<file path="config.mk">
export PLATFORM = ihp-sg13g2
export DESIGN_NAME = simdev_arb
export DESIGN_NICKNAME = d
export VERILOG_FILES = /design/src/rtl/simdev_arb.sv
export SDC_FILE = /design/constraint.sdc
export NUM_CORES = 1
export LEC_CHECK = 0
export BUFFER_PORTS_ARGS = -buffer_cell sg13g2_buf_2
export CAP_MARGIN = 20
export CORE_UTILIZATION = 53
export CTS_CLUSTER_DIAMETER = 200
export DETAILED_ROUTE_END_ITERATION = 10
export PLACE_DENSITY = 0.93
export SLEW_MARGIN = 30
export SYNTH_ARGS = -nofsm -noshare
export SYNTH_HDL_FRONTEND = slang
export SYNTH_SLANG_ARGS = --single-unit
</file>
<file path="constraint.sdc">
create_clock -name clk -period 2.6 [get_ports clk]
set_clock_uncertainty 0.2 [all_clocks]
set_input_delay 0 -clock clk [delete_from_list [all_inputs] [get_ports clk]]
set_output_delay 0 -clock clk [all_outputs]
set_load 0.01 [all_outputs]
</file>
<file path="src/rtl/simdev_arb.sv">
// Round-robin front end for one shared SimDev adder. It grants one requester,
// pulses ena, waits for ok or a timeout, and returns a single tagged response.
module simdev_arb #(
  parameter int NREQ    = 4,
  parameter int TIMEOUT = 15,
  parameter int IDW     = $clog2(NREQ)
) (
  input  logic              clk,
  input  logic              rst,
  input  logic [NREQ-1:0]   req_valid,
  input  logic [NREQ*8-1:0] req_a,
  input  logic [NREQ*8-1:0] req_b,
  output logic [NREQ-1:0]   req_ready,
  output logic              rsp_valid,
  output logic [IDW-1:0]    rsp_id,
  output logic [7:0]        rsp_data,
  output logic              rsp_err,
  output logic              busy,
  output logic              dev_ena,
  output logic [7:0]        dev_a,
  output logic [7:0]        dev_b,
  input  logic [7:0]        dev_out,
  input  logic              dev_ok
);

  localparam int CW = $clog2(TIMEOUT + 1);

  typedef enum logic [1:0] {IDLE, ISSUE, WAIT, RESP} state_t;

  state_t          state;
  logic [IDW-1:0]  last;
  logic [IDW-1:0]  cur_id;
  logic [IDW-1:0]  grant_id;
  logic            grant_vld;
  logic [CW-1:0]   wcnt;

  function automatic logic [IDW-1:0] rr_idx(input logic [IDW-1:0] base, input int k);
    return IDW'((int'(base) + k) % NREQ);
  endfunction

  // Scan starts just after the last winner, so that winner is checked last.
  always_comb begin
    grant_vld = 1'b0;
    grant_id  = '0;
    for (int k = 1; k <= NREQ; k++) begin
      if (!grant_vld && req_valid[rr_idx(last, k)]) begin
        grant_vld = 1'b1;
        grant_id  = rr_idx(last, k);
      end
    end
  end

  assign req_ready = (state == IDLE && grant_vld) ? (NREQ'(1) << grant_id) : '0;

  always_ff @(posedge clk) begin
    if (rst) begin
      state     <= IDLE;
      last      <= IDW'(NREQ - 1);
      cur_id    <= '0;
      wcnt      <= '0;
      rsp_valid <= 1'b0;
      rsp_id    <= '0;
      rsp_data  <= '0;
      rsp_err   <= 1'b0;
      busy      <= 1'b0;
      dev_ena   <= 1'b0;
      dev_a     <= '0;
      dev_b     <= '0;
    end else begin
      dev_ena   <= 1'b0;
      rsp_valid <= 1'b0;
      case (state)
        IDLE: begin
          if (grant_vld) begin
            dev_a   <= req_a[{grant_id, 3'b000} +: 8];
            dev_b   <= req_b[{grant_id, 3'b000} +: 8];
            cur_id  <= grant_id;
            last    <= grant_id;
            dev_ena <= 1'b1;
            busy    <= 1'b1;
            state   <= ISSUE;
          end
        end
        ISSUE: begin
          wcnt  <= '0;
          state <= WAIT;
        end
        WAIT: begin
          wcnt <= wcnt + 1'b1;
          // ok is checked first so a same-cycle ok beats the timeout.
          if (dev_ok) begin
            rsp_data  <= dev_out;
            rsp_err   <= 1'b0;
            rsp_valid <= 1'b1;
            rsp_id    <= cur_id;
            state     <= RESP;
          end else if (wcnt == CW'(TIMEOUT - 1)) begin
            rsp_data  <= '0;
            rsp_err   <= 1'b1;
            rsp_valid <= 1'b1;
            rsp_id    <= cur_id;
            state     <= RESP;
          end
        end
        RESP: begin
          busy  <= 1'b0;
          state <= IDLE;
        end
        default: state <= IDLE;
      endcase
    end
  end

endmodule

</file>
<file path="ihp-sg13g2_excerpts/config.mk">
# From ihp-sg13g2/config.mk (excerpt)
# The design's config.mk overrides what is set with ?=.
export DONT_USE_CELLS += \
sg13g2_lgcp_1 \
sg13g2_sighold \
sg13g2_slgcp_1 \
sg13g2_dfrbp_2
export IO_PLACER_V ?= Metal2
export IO_PLACER_H ?= Metal3
export CORE_MARGIN ?= 17.5
export PLACE_DENSITY ?= 0.65
export MIN_ROUTING_LAYER    ?= Metal2
export MAX_ROUTING_LAYER    ?= Metal5
</file>
<file path="ihp-sg13g2_excerpts/tech.lef">
# From ihp-sg13g2/lef/sg13g2_tech.lef (excerpt)
LAYER Metal1
  TYPE ROUTING ;
  DIRECTION HORIZONTAL ;
  PITCH 0.42 ;
  WIDTH 0.16 ;
END Metal1
LAYER Metal2
  TYPE ROUTING ;
  DIRECTION VERTICAL ;
  PITCH 0.48 ;
  WIDTH 0.20 ;
END Metal2
LAYER Metal3
  TYPE ROUTING ;
  DIRECTION HORIZONTAL ;
  PITCH 0.42 ;
  WIDTH 0.20 ;
END Metal3
LAYER Metal4
  TYPE ROUTING ;
  DIRECTION VERTICAL ;
  PITCH 0.48 ;
  WIDTH 0.20 ;
END Metal4
LAYER Metal5
  TYPE ROUTING ;
  DIRECTION HORIZONTAL ;
  PITCH 0.42 ;
  WIDTH 0.20 ;
END Metal5
# From ihp-sg13g2/lef/sg13g2_stdcell.lef (excerpt)
SITE CoreSite
  CLASS CORE ;
  SIZE 0.48 BY 3.78 ;
END CoreSite
</file>
<file path="ihp-sg13g2_excerpts/setRC.tcl">
# From ihp-sg13g2/setRC.tcl (excerpt)
# Resistance in kohm and capacitance in pF, per um of wire. Final timing uses extracted values instead.
set_layer_rc -layer Metal2 -resistance 2.53519E-03 -capacitance 1.69121E-04
set_layer_rc -layer Metal3 -resistance 1.54329E-03 -capacitance 1.82832E-04
set_layer_rc -layer Metal4 -resistance 6.31424E-04 -capacitance 1.66454E-04
set_layer_rc -layer Metal5 -resistance 6.84051E-04 -capacitance 8.57431E-05
set_wire_rc -signal -resistance 2.07259E-03 -capacitance 1.73072E-04
set_wire_rc -clock -resistance 2.48603E-03 -capacitance 1.44812E-04
</file>
<file path="ihp-sg13g2_excerpts/cells.lib">
/* Parts of the Liberty data used for synthesis and timing (excerpt, values as in the source).
   Cells: for some kinds of gate, the type with the most instances after synthesis of run 1. Some
   cells of the worst setup path after layout of run 1 are included. Some of that path's arcs have
   their delay table, in full. Everything else is left out. */
/* ihp-sg13g2/lib/sg13g2_stdcell_typ_1p20V_25C.lib */
library (sg13g2_stdcell_typ_1p20V_25C) {
  delay_model : table_lookup;
  capacitive_load_unit (1,pf);
  leakage_power_unit : "1pW";
  time_unit : "1ns";
  voltage_unit : "1V";
  input_threshold_pct_fall : 50;
  input_threshold_pct_rise : 50;
  nom_temperature : 25;
  nom_voltage : 1.2;
  output_threshold_pct_fall : 50;
  output_threshold_pct_rise : 50;
  slew_lower_threshold_pct_fall : 20;
  slew_lower_threshold_pct_rise : 20;
  slew_upper_threshold_pct_fall : 80;
  slew_upper_threshold_pct_rise : 80;
  operating_conditions (sg13g2_stdcell_typ_1p20V_25C) {
    process : 1;
    temperature : 25;
    voltage : 1.2;
  }
  lu_table_template (TIMING_DELAY_7x7ds1) {
    variable_1 : input_net_transition;
    variable_2 : total_output_net_capacitance;
  }
  cell (sg13g2_a21oi_1) {
    area : 9.072;
    pin (Y) {
      direction : "output";
      function : "!((A1*A2)+B1)";
      timing () {
        related_pin : "A2";
        timing_sense : negative_unate;
        timing_type : combinational;
        cell_fall (TIMING_DELAY_7x7ds1) {
          index_1 ("0.0186, 0.0966, 0.174, 0.3294, 0.6408, 1.263, 2.5074");
          index_2 ("0.001, 0.0234, 0.039, 0.0648, 0.108, 0.18, 0.3");
          values ( \
            "0.0437264, 0.138243, 0.202253, 0.307777, 0.484323, 0.777835, 1.26719", \
            "0.0725252, 0.175583, 0.240124, 0.345771, 0.522307, 0.816419, 1.30523", \
            "0.0914559, 0.207923, 0.275062, 0.381905, 0.558629, 0.85247, 1.34211", \
            "0.117786, 0.261257, 0.336195, 0.449849, 0.629933, 0.924408, 1.41415", \
            "0.153592, 0.344823, 0.436272, 0.566693, 0.762833, 1.06775, 1.55973", \
            "0.200996, 0.46861, 0.587389, 0.752247, 0.983912, 1.32493, 1.84301", \
            "0.265774, 0.637842, 0.805929, 1.027, 1.32473, 1.73945, 2.33171" \
          );
        }
      }
    }
    pin (A1) {
      direction : "input";
      capacitance : 0.00301392;
    }
    pin (A2) {
      direction : "input";
      capacitance : 0.00304949;
    }
    pin (B1) {
      direction : "input";
      capacitance : 0.00287829;
    }
  }
  cell (sg13g2_a22oi_1) {
    area : 10.8486;
    cell_leakage_power : 138.865;
    pin (Y) {
      direction : "output";
      function : "!((A1*A2)+(B1*B2))";
    }
    pin (A1) {
      direction : "input";
      capacitance : 0.00310361;
    }
    pin (A2) {
      direction : "input";
      capacitance : 0.00309569;
    }
    pin (B1) {
      direction : "input";
      capacitance : 0.00303787;
    }
    pin (B2) {
      direction : "input";
      capacitance : 0.00301539;
    }
  }
  cell (sg13g2_buf_2) {
    area : 9.072;
    pin (X) {
      direction : "output";
      function : "A";
      timing () {
        related_pin : "A";
        timing_sense : positive_unate;
        timing_type : combinational;
        cell_rise (TIMING_DELAY_7x7ds1) {
          index_1 ("0.0186, 0.0966, 0.174, 0.3294, 0.6408, 1.263, 2.5074");
          index_2 ("0.001, 0.0468, 0.078, 0.1296, 0.216, 0.36, 0.6");
          values ( \
            "0.0560683, 0.126202, 0.169967, 0.241918, 0.362315, 0.562233, 0.895548", \
            "0.0935084, 0.164723, 0.20844, 0.280341, 0.400506, 0.601202, 0.934418", \
            "0.117733, 0.190429, 0.234213, 0.306203, 0.42641, 0.626761, 0.960431", \
            "0.152792, 0.229717, 0.272788, 0.344359, 0.46425, 0.664215, 0.997503", \
            "0.200937, 0.287749, 0.330368, 0.401223, 0.520785, 0.719891, 1.05289", \
            "0.26609, 0.368462, 0.411913, 0.48229, 0.601108, 0.800279, 1.13212", \
            "0.354724, 0.48041, 0.528316, 0.600564, 0.719995, 0.917843, 1.24889" \
          );
        }
      }
    }
    pin (A) {
      direction : "input";
      capacitance : 0.00261926;
    }
  }
  cell (sg13g2_dfrbpq_1) {
    area : 48.9888;
    cell_leakage_power : 510.516;
    pin (Q) {
      direction : "output";
      function : "IQ";
    }
    pin (CLK) {
      direction : "input";
      capacitance : 0.00276968;
    }
    pin (D) {
      direction : "input";
      capacitance : 0.00141962;
    }
    pin (RESET_B) {
      direction : "input";
      capacitance : 0.00508666;
    }
    ff (IQ,IQN) {
      clear : "RESET_B'";
      clocked_on : "CLK";
      next_state : "D";
    }
  }
  cell (sg13g2_mux2_1) {
    area : 18.144;
    cell_leakage_power : 246.339;
    pin (X) {
      direction : "output";
      function : "(!S*A0)+(S*A1)";
    }
    pin (A0) {
      direction : "input";
      capacitance : 0.00278055;
    }
    pin (A1) {
      direction : "input";
      capacitance : 0.00288461;
    }
    pin (S) {
      direction : "input";
      capacitance : 0.00505031;
    }
  }
  cell (sg13g2_nand2_1) {
    area : 7.2576;
    cell_leakage_power : 81.2456;
    pin (Y) {
      direction : "output";
      function : "!(A*B)";
    }
    pin (A) {
      direction : "input";
      capacitance : 0.00288593;
    }
    pin (B) {
      direction : "input";
      capacitance : 0.00297812;
    }
  }
}
</file>
# Word-level counts from Yosys, hierarchy flattened
# Index checks and enable logic that the tools add are counted.
[totals] register_bits=40 inputBits=79 out_inout_bits=34
[op_classes] n_addsub=5 magnitude_cmp=4 eq_ne=6 shift=3 n_mux=33 bitwise=2 n_reduce_logical=17
[op_table] op="32-bit by 6-bit indexed part select with 8-bit output" count=2
[op_table] op="2-bit two-way mux" count=9
[op_table] op="8-bit two-way mux" count=2
[op_table] op="1-bit two-way mux" count=14
[op_table] op="2-bit by 3-bit < comparator with 1-bit output, second input constant" count=4
[op_table] op="1-bit binary-select mux with 2-bit select" count=4
[op_table] op="2-bit case mux with 4 select lines" count=1
[op_table] op="4-bit case mux with 2 select lines" count=1
[op_table] op="2-bit AND reduction" count=4
[op_table] op="2-bit nonzero test" count=3
[op_table] op="2-bit by 1-bit adder with 2-bit output, second input constant" count=2
[op_table] op="2-bit adder, second input constant" count=2
[op_table] op="4-bit by 1-bit adder with 4-bit output, second input constant" count=1
[op_table] op="2-bit == test, second input constant" count=2
[op_table] op="4-bit == test, second input constant" count=1
[op_table] op="1-bit logical AND" count=4
[op_table] op="4-bit two-way mux" count=1
[op_table] op="2-bit OR reduction" count=2
[op_table] op="1-bit by 2-bit left shift with 4-bit output, first input constant" count=1
[op_table] op="1-bit logical NOT" count=3
[op_table] op="3-bit != test, second input constant" count=1
[op_table] op="2-bit by 1-bit == test with 1-bit output, second input constant" count=1
[op_table] op="2-bit logical NOT" count=1
[op_table] op="2-bit != test, second input constant" count=1
[op_table] op="other kinds (2)" count=3

# Depth between registers and ports, before layout
# Gate-level depths: netlist of run 1.
[depth] depth_word=15 ltp_mapped=8 mapped_depth_nobuf=6

# Worst setup path after synthesis of run 1
# Ideal clock, no wire load.
[synth_path] path_type="flip-flop to flip-flop" start="reg last[1]" end="reg dev_a[0]" arrival_ps=963 path_slack_ps=1317 path_stages_with_launch=9 path_buffers=2 synth_period_minus_slack_ps=1283 path_cell_list="dfrbpq_1 mux2_1 a22oi_1 o21ai_1 buf_4 buf_16 mux2_1 a22oi_1 nand2_1"
[synth_via] elab_chain_cells=14 word_cells_on_any_way=28 classes_between="add/sub: 4; shift: 1; mux: 16; reduce/logical: 7"
[synth_rtl] item="start: declaration" line="31" text="logic [IDW-1:0] last;"
[synth_rtl] item="start signal: assignment" line="58" text="last <= IDW'(NREQ - 1);"
[synth_rtl] item="start signal: assignment" line="78" text="last <= grant_id;"
[synth_rtl] item="2-bit by 1-bit adder with 2-bit output" line="38" text="return IDW'((int'(base) + k) % NREQ);"
[synth_rtl] item="1-bit binary-select mux with 2-bit select" line="46" text="if (!grant_vld && req_valid[rr_idx(last, k)]) begin"
[synth_rtl] item="1-bit two-way mux (implied by the code)" line="46"
[synth_rtl] item="1-bit two-way mux" line="46"
[synth_rtl] item="1-bit logical NOT" line="46"
[synth_rtl] item="1-bit logical AND" line="46"
[synth_rtl] item="1-bit two-way mux" line="46"
[synth_rtl] item="1-bit logical NOT" line="46"
[synth_rtl] item="1-bit logical AND" line="46"
[synth_rtl] item="1-bit two-way mux" line="46"
[synth_rtl] item="1-bit logical NOT" line="46"
[synth_rtl] item="1-bit logical AND" line="46"
[synth_rtl] item="2-bit two-way mux or 1-bit two-way mux (tied branches)" line="46"
[synth_rtl] item="32-bit by 6-bit indexed part select with 8-bit output or 2-bit AND reduction (tied branches)"
[synth_rtl] item="end signal: assignment" line="75" text="dev_a <= req_a[{grant_id, 3'b000} +: 8];"
[synth_rtl] item="end: declaration" line="20" text="output logic [7:0] dev_a,"
# Parallel ways exist; a longest one is shown, timed or not. The select of a mux whose other input is x is not followed.
# A chain may end at the register's enable or synchronous reset.

# Worst setup path in the final report of run 1
[layout_path] start="reg last[1]" end="reg dev_b[5]"
[layout_via] elab_chain_cells=14 word_cells_on_any_way=28 classes_between="add/sub: 4; shift: 1; mux: 16; reduce/logical: 7"
[layout_rtl] item="2-bit by 1-bit adder with 2-bit output" line="38"
[layout_rtl] item="1-bit binary-select mux with 2-bit select" line="46"
[layout_rtl] item="1-bit two-way mux (implied by the code)" line="46"
[layout_rtl] item="1-bit two-way mux" line="46"
[layout_rtl] item="1-bit logical NOT" line="46"
[layout_rtl] item="1-bit logical AND" line="46"
[layout_rtl] item="1-bit two-way mux" line="46"
[layout_rtl] item="1-bit logical NOT" line="46"
[layout_rtl] item="1-bit logical AND" line="46"
[layout_rtl] item="1-bit two-way mux" line="46"
[layout_rtl] item="1-bit logical NOT" line="46"
[layout_rtl] item="1-bit logical AND" line="46"
[layout_rtl] item="2-bit two-way mux or 1-bit two-way mux (tied branches)" line="46"
[layout_rtl] item="32-bit by 6-bit indexed part select with 8-bit output or 2-bit AND reduction (tied branches)"
[layout_rtl] item="end signal: assignment" line="76" text="dev_b <= req_b[{grant_id, 3'b000} +: 8];"
[layout_rtl] item="end: declaration" line="21" text="output logic [7:0] dev_b,"
# Parallel ways exist; a longest one is shown, timed or not. The select of a mux whose other input is x is not followed.

# The excerpt's cells in the synthesized netlist of run 1
[synth_cell_usage] lib_cell="dfrbpq_1" count=40 total_area_um2=1959.6
[synth_cell_usage] lib_cell="nand2_1" count=40 total_area_um2=290.3
[synth_cell_usage] lib_cell="mux2_1" count=36 total_area_um2=653.2
[synth_cell_usage] lib_cell="a22oi_1" count=26 total_area_um2=282.1
[synth_cell_usage] lib_cell="a21oi_1" count=11 total_area_um2=99.8
[synth_cell_usage] lib_cell="buf_2" count=2 total_area_um2=18.1
[synth_cell_usage] lib_cell="other types (21)" count=79 total_area_um2=812.9
[synth_cell_usage] lib_cell="total" count=234 total_area_um2=4115.9

# Slew, load and delay along the final worst setup path of run 1
# With extracted wires. A load is pins plus wire; the timer also models wire resistance, so a delay can differ from the table's value at that load.
[layout_launch] path_type="flip-flop to flip-flop" launch_clock_arrival_ns=0.2269
[layout_arcs] lib_cell="dfrbpq_1" pins="CLK to Q" edge_in_out="rise to rise" wire_delay_in_ns=0.0000 input_slew_ns=0.0435 fanout=6 output_load_pF=0.0308 cell_delay_ns=0.2542
[layout_arcs] lib_cell="nand2b_1" pins="A_N to Y" edge_in_out="rise to rise" wire_delay_in_ns=0.0002 input_slew_ns=0.1304 fanout=1 output_load_pF=0.0063 cell_delay_ns=0.1104
[layout_arcs] lib_cell="a21oi_1" pins="A2 to Y" edge_in_out="rise to fall" wire_delay_in_ns=0.0001 input_slew_ns=0.0450 fanout=1 output_load_pF=0.0061 cell_delay_ns=0.0757
[layout_arcs] lib_cell="o21ai_1" pins="A1 to Y" edge_in_out="fall to rise" wire_delay_in_ns=0.0000 input_slew_ns=0.0609 fanout=6 output_load_pF=0.0223 cell_delay_ns=0.2333
[layout_arcs] lib_cell="buf_1" pins="A to X" edge_in_out="rise to rise" wire_delay_in_ns=0.0001 input_slew_ns=0.2462 fanout=5 output_load_pF=0.0280 cell_delay_ns=0.1982
[layout_arcs] lib_cell="buf_2" pins="A to X" edge_in_out="rise to rise" wire_delay_in_ns=0.0002 input_slew_ns=0.1210 fanout=8 output_load_pF=0.0579 cell_delay_ns=0.1876
[layout_arcs] lib_cell="mux2_1" pins="S to X" edge_in_out="rise to fall" wire_delay_in_ns=0.0012 input_slew_ns=0.1248 fanout=1 output_load_pF=0.0033 cell_delay_ns=0.1864
[layout_arcs] lib_cell="dlygate4sd3_1" pins="A to X" edge_in_out="fall to fall" wire_delay_in_ns=0.0000 input_slew_ns=0.0355 fanout=1 output_load_pF=0.0070 cell_delay_ns=0.3893
[layout_arcs] lib_cell="nand2_1" pins="B to Y" edge_in_out="fall to rise" wire_delay_in_ns=0.0001 input_slew_ns=0.0480 fanout=1 output_load_pF=0.0105 cell_delay_ns=0.0661
[layout_arcs] lib_cell="nand2_1" pins="A to Y" edge_in_out="rise to fall" wire_delay_in_ns=0.0002 input_slew_ns=0.0646 fanout=1 output_load_pF=0.0070 cell_delay_ns=0.0715
[layout_arcs] lib_cell="dlygate4sd3_1" pins="A to X" edge_in_out="fall to fall" wire_delay_in_ns=0.0001 input_slew_ns=0.0604 fanout=1 output_load_pF=0.0032 cell_delay_ns=0.3897
[layout_capture] arrival_ns=2.3917 required_ns=2.5139 path_slack_ns=0.1222

==> results of run 1 <==
## through the flow
| stage | hold slack (ns) | instance area (sq um) |
|---|---|---|
| 6_report | 0.0228 | 6520 |
| 5_1_grt | 0.0272 | 6520 |
| 3_5_place_dp | -0.0100 | 5290 |
| 4_1_cts | 0.000481 | 6480 |
| 3_3_place_gp | -0.0175 | 5290 |
| 2_1_floorplan | -0.0716 | 4400 |
## layer usage
metal / up-vias / wire length, microns / global-route usage
Metal5: - / 0 / 0
Metal4: 0 / 2080 / 0.0141
Metal3: 287 / 5020 / 0.153
Metal2: 1403 / 8140 / 0.412
Metal1: 1273 / - / -
## report_power, final
part           internal (W)  switching, W
combinational      0.000274      0.000220
sequential         0.000926     0.0000354
clock              0.000127      0.000155
## cell usage in the layout (no fill, tap or decap), types with 11 or more instances in the layout
master and instances:
tiehi 40, nand2_1 40, nor2_1 20, a21oi_1 11, buf_1 21, a22oi_1 26, dfrbpq_1 40, buf_2 113
mux2_1 36, dlygate4sd3_1 65
## path summary, 6_finish.rpt
path / start / to / slack (ns) / cells past startpoint
setup / recovery: last[1]$_SDFFE_PP1P_ / dev_b[5]$_SDFFE_PP0P_ / 0.12 / 10
hold / removal: req_valid[0] / busy$_SDFFE_PP0P_ / 0.02 / 5
setup reg to reg: last[1]$_SDFFE_PP1P_ / dev_b[5]$_SDFFE_PP0P_ / 0.12 / 10
hold reg to reg: rsp_data[7]$_SDFFE_PP0P_ / rsp_data[7]$_SDFFE_PP0P_ / 0.13 / 2
## synthesized netlist by cell type
cell and n:
a21oi_1 11, a22oi_1 26, and2_1 2, buf_1 4
buf_16 1, buf_2 2, buf_4 3, buf_8 5
dfrbpq_1 40, inv_1 6, mux2_1 36, nand2_1 40
nand2b_1 2, nand3_1 2, nand3b_1 1, nand4_1 2
nor2_1 20, nor2_2 1, nor2b_1 9, nor2b_2 1
nor3_1 9, nor4_1 1, nor4_2 1, o21ai_1 5
or2_1 1, tiehi 1, xnor2_1 2
## worst min-delay path, stage by stage
cell and delay [ns]:
buf_2 0.08, nor4_2 0.06, nor2_1 0.10, o21ai_1 0.08
a21oi_1 0.07
## final cells by class
class                      instances  area, sq um  area share
inverter                           6         32.7     0.00501
tie                               40          290      0.0446
multi-input combinational        172         1860       0.286
timing repair buffer             199         2240       0.344
sequential                        40         1960       0.301
clock buffer                       9          131      0.0201
## sequential cells by signal, summed over array words and instances (netlist names)
register and count:
dev_ena 1, rsp_err 1, busy 1, last 2, state 2, rsp_id 2, dev_b 8, rsp_data 8
dev_a 8, rsp_valid 1, wcnt 4, cur_id 2
## kinds of logic (layout without fill, tap and decap cells)
| logic type | Yosys count | count (layout) |
|---|---|---|
| AOI/OAI and AO/OA | 42 | 42 |
| other | 1 | 40 |
| xor gates and xnor gates | 2 | 2 |
| DFF | 40 | 40 |
| muxes | 36 | 36 |
| and+or+nand+nor | 92 | 92 |
| buffers and inverters | 21 | 214 |
## what timing repair did
action                                  CTS  global route
endpoints found under the setup margin    0             6
resized for setup                         0             1
hold buffers                             65             0
setup buffers                             0             4
hold endpoints to repair                 38             0
==> flow_metrics.tcl, run 1 <==
set metrics [dict create \
    vias 2963 \
    synthCells 234 \
    die_h_microns 123 \
    max_cap_violations 0 \
    cp.buffers_inverters 4 \
    hold_violations 0 \
    grt_pass1_vias 2731 \
    cp_data_arrival_time_ns 2.39 \
    drv_slew 0 \
    ioPinCount 113 \
    critical-path-slowest-cell "dlygate4sd3_1" \
    htreeDepth 3 \
    critPathKind "flop to flop" \
    total_power_w 0.00174 \
    finalCoreUtilization 0.892 \
    synth_mux_area_frac 0.159 \
    tns_ns 0 \
    path_delay_family "buffers and inverters" \
    path_clk_slew_ns 0.05 \
    grt_max_degree 9 \
    setup_viol 0 \
    synthTopCellsByArea "dfrbpq_1 48%, mux2_1 16%, nand2_1 7.1%" \
    globalRouteOverflowTotal 0 \
    grt_setup_unrepaired "no" \
    grt_pass1_wl_microns 21900 \
    diodes 0 \
    endpoint_kind "flop" \
    hold_path.class "primary input to flop" \
    core_sq_mm 0.00730 \
    startpoint_type "flop" \
    powerDensity_mw_per_mm2 267 \
    cts-root-buf "buf_4" \
    ir_drop_uv 6570 \
    taps 0 \
    tightest_slew_ns 0.463 \
    synth_top_area_share 0.476 \
    worstPathMaxFanout 8 \
    cts.sinks 40 \
    power.leakage_nw 121 \
    initial_core_util 0.564 \
    dpl_worst_slack_ns 0.671 \
    yosysTopAreaCell "dfrbpq_1" \
    dp.cells 388 \
    synth_compound_area_frac 0.104 \
    place_congestion 0.578 \
    drt_first_pass_iters 4 \
    slowest_delay_ns 0.39 \
    worst_slack_ns 0.122 \
    worstPathCellList "nand2b_1, a21oi_1, o21ai_1, buf_1, buf_2, mux2_1, dlygate4sd3_1, nand2_1, nand2_1, dlygate4sd3_1" \
    synth_cell_type_count 27 \
    syn_to_final_growth_pct 58.3 \
    synth-simple-area-share 0.183 \
    period_minus_slack_ns 2.48 \
    post-route-period-util 0.953 \
    drt_iter0_drc 295 \
    clk_latency_ns 0.23 \
    numPortBuffers 112 \
    fillerInstances 190 \
    dieArea_sq_mm 0.0152 \
    dpl.hpwl_microns 8240 \
    synth_comb_area_leader "simple AND/OR/NAND/NOR gates" \
    clockBufferDepth 2 \
    worstPathRequired_ns 2.51 \
    drive_above_1_share 0.268 \
    yosys_warnings 1 \
    synth_seq_cells 40 \
    cts_buffers 9 \
    grt_use_total 0.136 \
    drv_fanout 0 \
    maxSlewHeadroom 0.815 \
    timing.fmax_ghz 0.404 \
    drc 0 \
    seq_area_frac_synth 0.476 \
    antenna_found_initial 0 \
    synth_area_per_cell_sq_um 17.6 \
    syn_area_sq_mm 0.00412 \
    viasPerCell 6.36 \
    drt-total-wl_microns 15200 \
    final_cells 466 \
    wl_per_cell_microns 32.7 \
    rows 22 \
    ant_nets 0 \
    tritoncts "built" \
    die_w_microns 123 \
    nets 547 \
    status "completed" \
    yosys.area_share.xor_xnor 0.00705 \
]
Power figures use the tool's default switching activity.
==> run 2: changes to the inputs <==
Settings changed: REMOVE_ABC_BUFFERS set to 1.
==> run 2 against run 1 <==
Against the previous run:
- the flow now finishes with violations (setup timing)
- critical path type unchanged
- maximum frequency down 5.6%
- register-to-register slack worse by 0.15 ns
- die area unchanged
- sequential cell count unchanged
- sequential power about the same
- final area down 0.72%
==> flow_metrics.tcl, run 2 (same netlist as run 1, synthesis figures left out) <==
set metrics [dict create \
    htreeDepth 3 \
    worstPathMaxFanout 7 \
    worst_slack_ns -0.0256 \
    vias 2989 \
    wl_metal4_microns 2860 \
    drc 0 \
    taps 0 \
    cts-root-buf "buf_4" \
    r2r_slack_ns -0.03 \
    ioPinCount 113 \
    globalRouteOverflowTotal 0 \
    powerDensity_mw_per_mm2 272 \
    setup_viol 3 \
    startpoint_type "flop" \
    place_congestion 0.572 \
    drt_iter0_drc 209 \
    max_cap_violations 0 \
    grt_max_degree 9 \
    largestRegisters "dev_a: 8 flops, dev_b: 8 flops, rsp_data: 8 flops" \
    cts_buffers 9 \
    mostFrequentLayoutCells "114 x buf_2, 62 x dlygate4sd3_1, 40 x nand2_1, 40 x dfrbpq_1, 40 x tiehi" \
    ir_drop_uv 2250 \
    timing.fmax_ghz 0.381 \
    clockBufferDepth 2 \
    initial_core_util 0.564 \
    drv_fanout 0 \
    fin_area_sq_mm 0.00647 \
    worstPathRequired_ns 2.52 \
    numPortBuffers 112 \
    syn_to_final_growth_pct 57.1 \
    fillerInstances 209 \
    grt_pass1_wl_microns 21300 \
    hold_path.class "primary input to flop" \
    diodes 0 \
    wl_metal2_microns 8150 \
    hold_path_depth 5 \
    critPathKind "flop to flop" \
    rows 22 \
    viasPerCell 6.46 \
    post-route-period-util 1.01 \
    tritoncts "built" \
    hold_violations 0 \
    drive_above_1_share 0.272 \
    period_minus_slack_ns 2.63 \
    grt_pass1_vias 2755 \
    cp_data_arrival_time_ns 2.54 \
    wl_per_cell_microns 34.8 \
    path_clk_slew_ns 0.05 \
    maxSlewHeadroom 0.881 \
    cts.sinks 40 \
    die_h_microns 123 \
    violations "setup timing" \
    power.leakage_nw 121 \
    clk_latency_ns 0.23 \
    worstRegToRegCells 10 \
    tightest_slew_ns 0.299 \
    nets 544 \
    antenna_found_initial 0 \
    drv_slew 0 \
    final_common_cell "buf_2" \
    ant_nets 0 \
    wl_metal3_microns 5070 \
    dpl.hpwl_microns 8100 \
    register_area_sq_mm 0.00196 \
    core_sq_mm 0.00730 \
    drt-total-wl_microns 16100 \
    die_w_microns 123 \
    place_area_sq_mm 0.00531 \
    endpoint_kind "flop" \
    dieArea_sq_mm 0.0152 \
    multi_input_area_sq_mm 0.00186 \
    status "finished with violations" \
    drt_first_pass_iters 4 \
    finalCoreUtilization 0.885 \
    grt_use_total 0.129 \
]
==> run 2: critical path: stages, from the launching register on <==
cell           delay [ns]
dfrbpq_1             0.25
mux2_1               0.22
a22oi_1              0.16
o21ai_1              0.18
buf_1                0.22
buf_1                0.18
mux2_1               0.15
dlygate4sd3_1        0.40
nand2_1              0.07
nand2_1              0.09
dlygate4sd3_1        0.41
==> run 2: layout make-up <==
| class | instances | area share |
|---|---|---|
| Clock buffer | 9 | 0.0202 |
| Sequential cell | 40 | 0.303 |
| Multi-Input combinational cell | 172 | 0.288 |
| Tie cell | 40 | 0.0449 |
| Timing Repair Buffer | 196 | 0.339 |
| Inverter | 6 | 0.00505 |
==> run 2: worst paths after layout <==
path,start,end
worst min register to register,rsp_err$_SDFFE_PP0P_,rsp_err$_SDFFE_PP0P_
worst min-delay path,req_valid[3],last[1]$_SDFFE_PP1P_
worst max-delay path,last[1]$_SDFFE_PP1P_,dev_b[6]$_SDFFE_PP0P_
worst max register to register,last[1]$_SDFFE_PP1P_,dev_b[6]$_SDFFE_PP0P_
==> run 2: repair_timing <==
action,CTS,global route
gates resized for setup,0,2
hold buffers,62,0
hold endpoints to repair,39,0
setup buffers,0,2
endpoints found under the setup margin,0,11
==> run 2: per-layer routing <==
metal,track usage,share of wire
Metal2,0.379,0.51
Metal3,0.148,0.31
Metal4,0.0229,0.18
Metal5,0,0.0020
==> run 2: where the power goes <==
part	internal [W]	total (W)	switching, W
Sequential	0.000926	0.000965	0.0000393
Clock	0.000128	0.000291	0.000163
Combinational	0.000277	0.000506	0.000229
Total	0.00133	0.00176	0.000432
==> run 2: per-stage QoR <==
step	hold WS (ns)	total power (W)	std cells	worst slack, ns	TNS [ns]
final	0.0339	0.00176	463	-0.0256	-0.0679
after global routing	0.0536	0.00181	463	-0.0591	-0.274
after CTS	0.00498	0.00167	461	0.183	0
after detailed placement	-0.0225	0.00130	390	0.884	0
after global placement	-0.0204	0.00129	390	0.950	0
after floorplan	-0.147	0.00117	258	0.157	0
==> run 3: changes to the inputs <==
Settings changed: PLACE_DENSITY 0.93 to 0.88, SKIP_LAST_GASP set to 1.
==> run 3 against run 2 <==
Against the previous run:
- the flow now finishes without violations
- final cell count is 1.1% higher
- combinational power is 4.7% lower
- critical path depth stayed put
- sequential power hardly changed
- final area is 1.1% higher
- non-clock buffer count is 5 higher
- total power is 2.6% lower
- clock power is 7% lower
==> flow_metrics.tcl, run 3 (same netlist as run 1, synthesis figures left out) <==
set metrics [dict create \
    ioPinCount 113 \
    syn_to_final_growth_pct 58.8 \
    grt_use_total 0.120 \
    numPortBuffers 112 \
    drt-total-wl_microns 13700 \
    worstPathRequired_ns 2.50 \
    clk_latency_ns 0.22 \
    fillerInstances 204 \
    clockBufferDepth 2 \
    worstPathMaxFanout 8 \
    initial_core_util 0.564 \
    period_minus_slack_ns 2.52 \
    drive_above_1_share 0.267 \
    vias 2782 \
    drc 0 \
    drt_first_pass_iters 4 \
    switching_power_w 0.000384 \
    startpoint "last[1]$_SDFFE_PP1P_" \
    post-route-period-util 0.969 \
    wl_per_cell_microns 29.3 \
    htreeDepth 3 \
    die_w_microns 123 \
    total_power_w 0.00172 \
    place_congestion 0.563 \
    p_comb_frac 0.281 \
    critical-path-slowest-cell "dlygate4sd3_1" \
    endpoint_kind "flop" \
    drt_iter0_drc 242 \
    diodes 0 \
    core_sq_mm 0.00730 \
    register_area_sq_mm 0.00196 \
    path_clk_slew_ns 0.05 \
    swShare 0.224 \
    hold_path.class "primary input to flop" \
    drv_fanout 0 \
    place_area_sq_mm 0.00530 \
    worstPathCellList "nand2b_1, a21oi_1, o21ai_1, buf_1, buf_1, mux2_1, dlygate4sd3_1, nand2_1, nand2_1, dlygate4sd3_1" \
    setup_viol 0 \
    grt_max_degree 9 \
    timing.hold.ws_ns 0.0105 \
    multi_input_area_sq_mm 0.00186 \
    globalRouteOverflowTotal 0 \
    timing.fmax_ghz 0.397 \
    drv_slew 0 \
    powerDensity_mw_per_mm2 262 \
    tritoncts "built" \
    grt_pass1_wl_microns 20000 \
    tightest_slew_ns 0.274 \
    cp_data_arrival_time_ns 2.42 \
    dieArea_sq_mm 0.0152 \
    cts_buffers 9 \
    tns_ns 0 \
    seqPwrFrac 0.561 \
    taps 0 \
    ir_drop_uv 2420 \
    path_delay_family "buffers and inverters" \
    final_common_cell "buf_2" \
    grt_pass1_vias 2641 \
    critPathKind "flop to flop" \
    power.leakage_nw 117 \
    die_h_microns 123 \
    max_cap_violations 0 \
    cp.buffers_inverters 4 \
    min_from "req_valid[0]" \
    nets 549 \
    grt_setup_unrepaired "no" \
    dpl.hpwl_microns 8430 \
    fin_area_sq_mm 0.00654 \
    mostFrequentLayoutCells "113 x buf_2, 66 x dlygate4sd3_1, 40 x nand2_1, 40 x dfrbpq_1, 40 x tiehi" \
    status "completed" \
    r2r_start "last[1]$_SDFFE_PP1P_" \
    slowest_delay_ns 0.41 \
    largestRegisters "dev_a: 8 flops, dev_b: 8 flops, rsp_data: 8 flops" \
    antenna_found_initial 0 \
    hold_violations 0 \
    intPower_w 0.00133 \
    clkPwrFrac 0.158 \
    viasPerCell 5.94 \
    rows 22 \
    cts.sinks 40 \
    startpoint_type "flop" \
    maxSlewHeadroom 0.891 \
    ant_nets 0 \
    cts-root-buf "buf_4" \
    r2r_slack_ns 0.08 \
]
-- run 3: what timing repair did --
action,in CTS,in global routing
resized for setup,0,1
setup endpoints to repair,0,9
hold buffers,66,0
setup buffers,0,4
endpoints found under the hold margin,34,0
-- run 3: final timing paths --
| path | end | depth (start not counted) |
|---|---|---|
| max reg2reg | dev_a[0]$_SDFFE_PP0P_ | 10 |
| min | busy$_SDFFE_PP0P_ | 5 |
| max | dev_a[0]$_SDFFE_PP0P_ | 10 |
| min reg2reg | rsp_err$_SDFFE_PP0P_ | 2 |
-- run 3: metrics by stage --
stage | util | std cells | setup WS (ns)
after floorplan | - | 258 | 0.157
after global placement | 0.726 | 389 | 0.821
after detailed placement | 0.726 | 389 | 0.664
after CTS | 0.891 | 464 | 0.0124
after global routing | 0.895 | 468 | 0.0177
final | 0.895 | 468 | 0.0809
-- run 3: area by class of cell --
type | count | area share
inverter | 6 | 0.00499
timing repair buffer | 201 | 0.346
multi-input combinational | 172 | 0.285
tie | 40 | 0.0444
sequential | 40 | 0.300
clock buffer | 9 | 0.0200
-- run 3: layer usage --
layer | part of all wire | wire (microns) | vias to the layer above | global-route usage
Metal3 | 0.32 | 4370 | 180 | 0.127
Metal5 | 0 | 0 | - | 0
Metal2 | 0.59 | 8080 | 1321 | 0.376
Metal4 | 0.092 | 1260 | 0 | 0.0144
Metal1 | - | - | 1281 | -
-- run 3: power by group through the flow --
| stage | Clock [W] | Sequential (W) | Combinational [W] |
|---|---|---|---|
| after floorplan | 0 | 0.000975 | 0.000191 |
| after global placement | 0 | 0.000964 | 0.000320 |
| after detailed placement | 0 | 0.000967 | 0.000330 |
| after CTS | 0.000261 | 0.000957 | 0.000448 |
| after global routing | 0.000290 | 0.000966 | 0.000513 |
| final | 0.000272 | 0.000962 | 0.000482 |
-- run 3: tightest hold or removal path, stage by stage --
cell	delay [ns]
buf_2	0.08
nor4_2	0.06
nor2_1	0.08
o21ai_1	0.07
a21oi_1	0.07
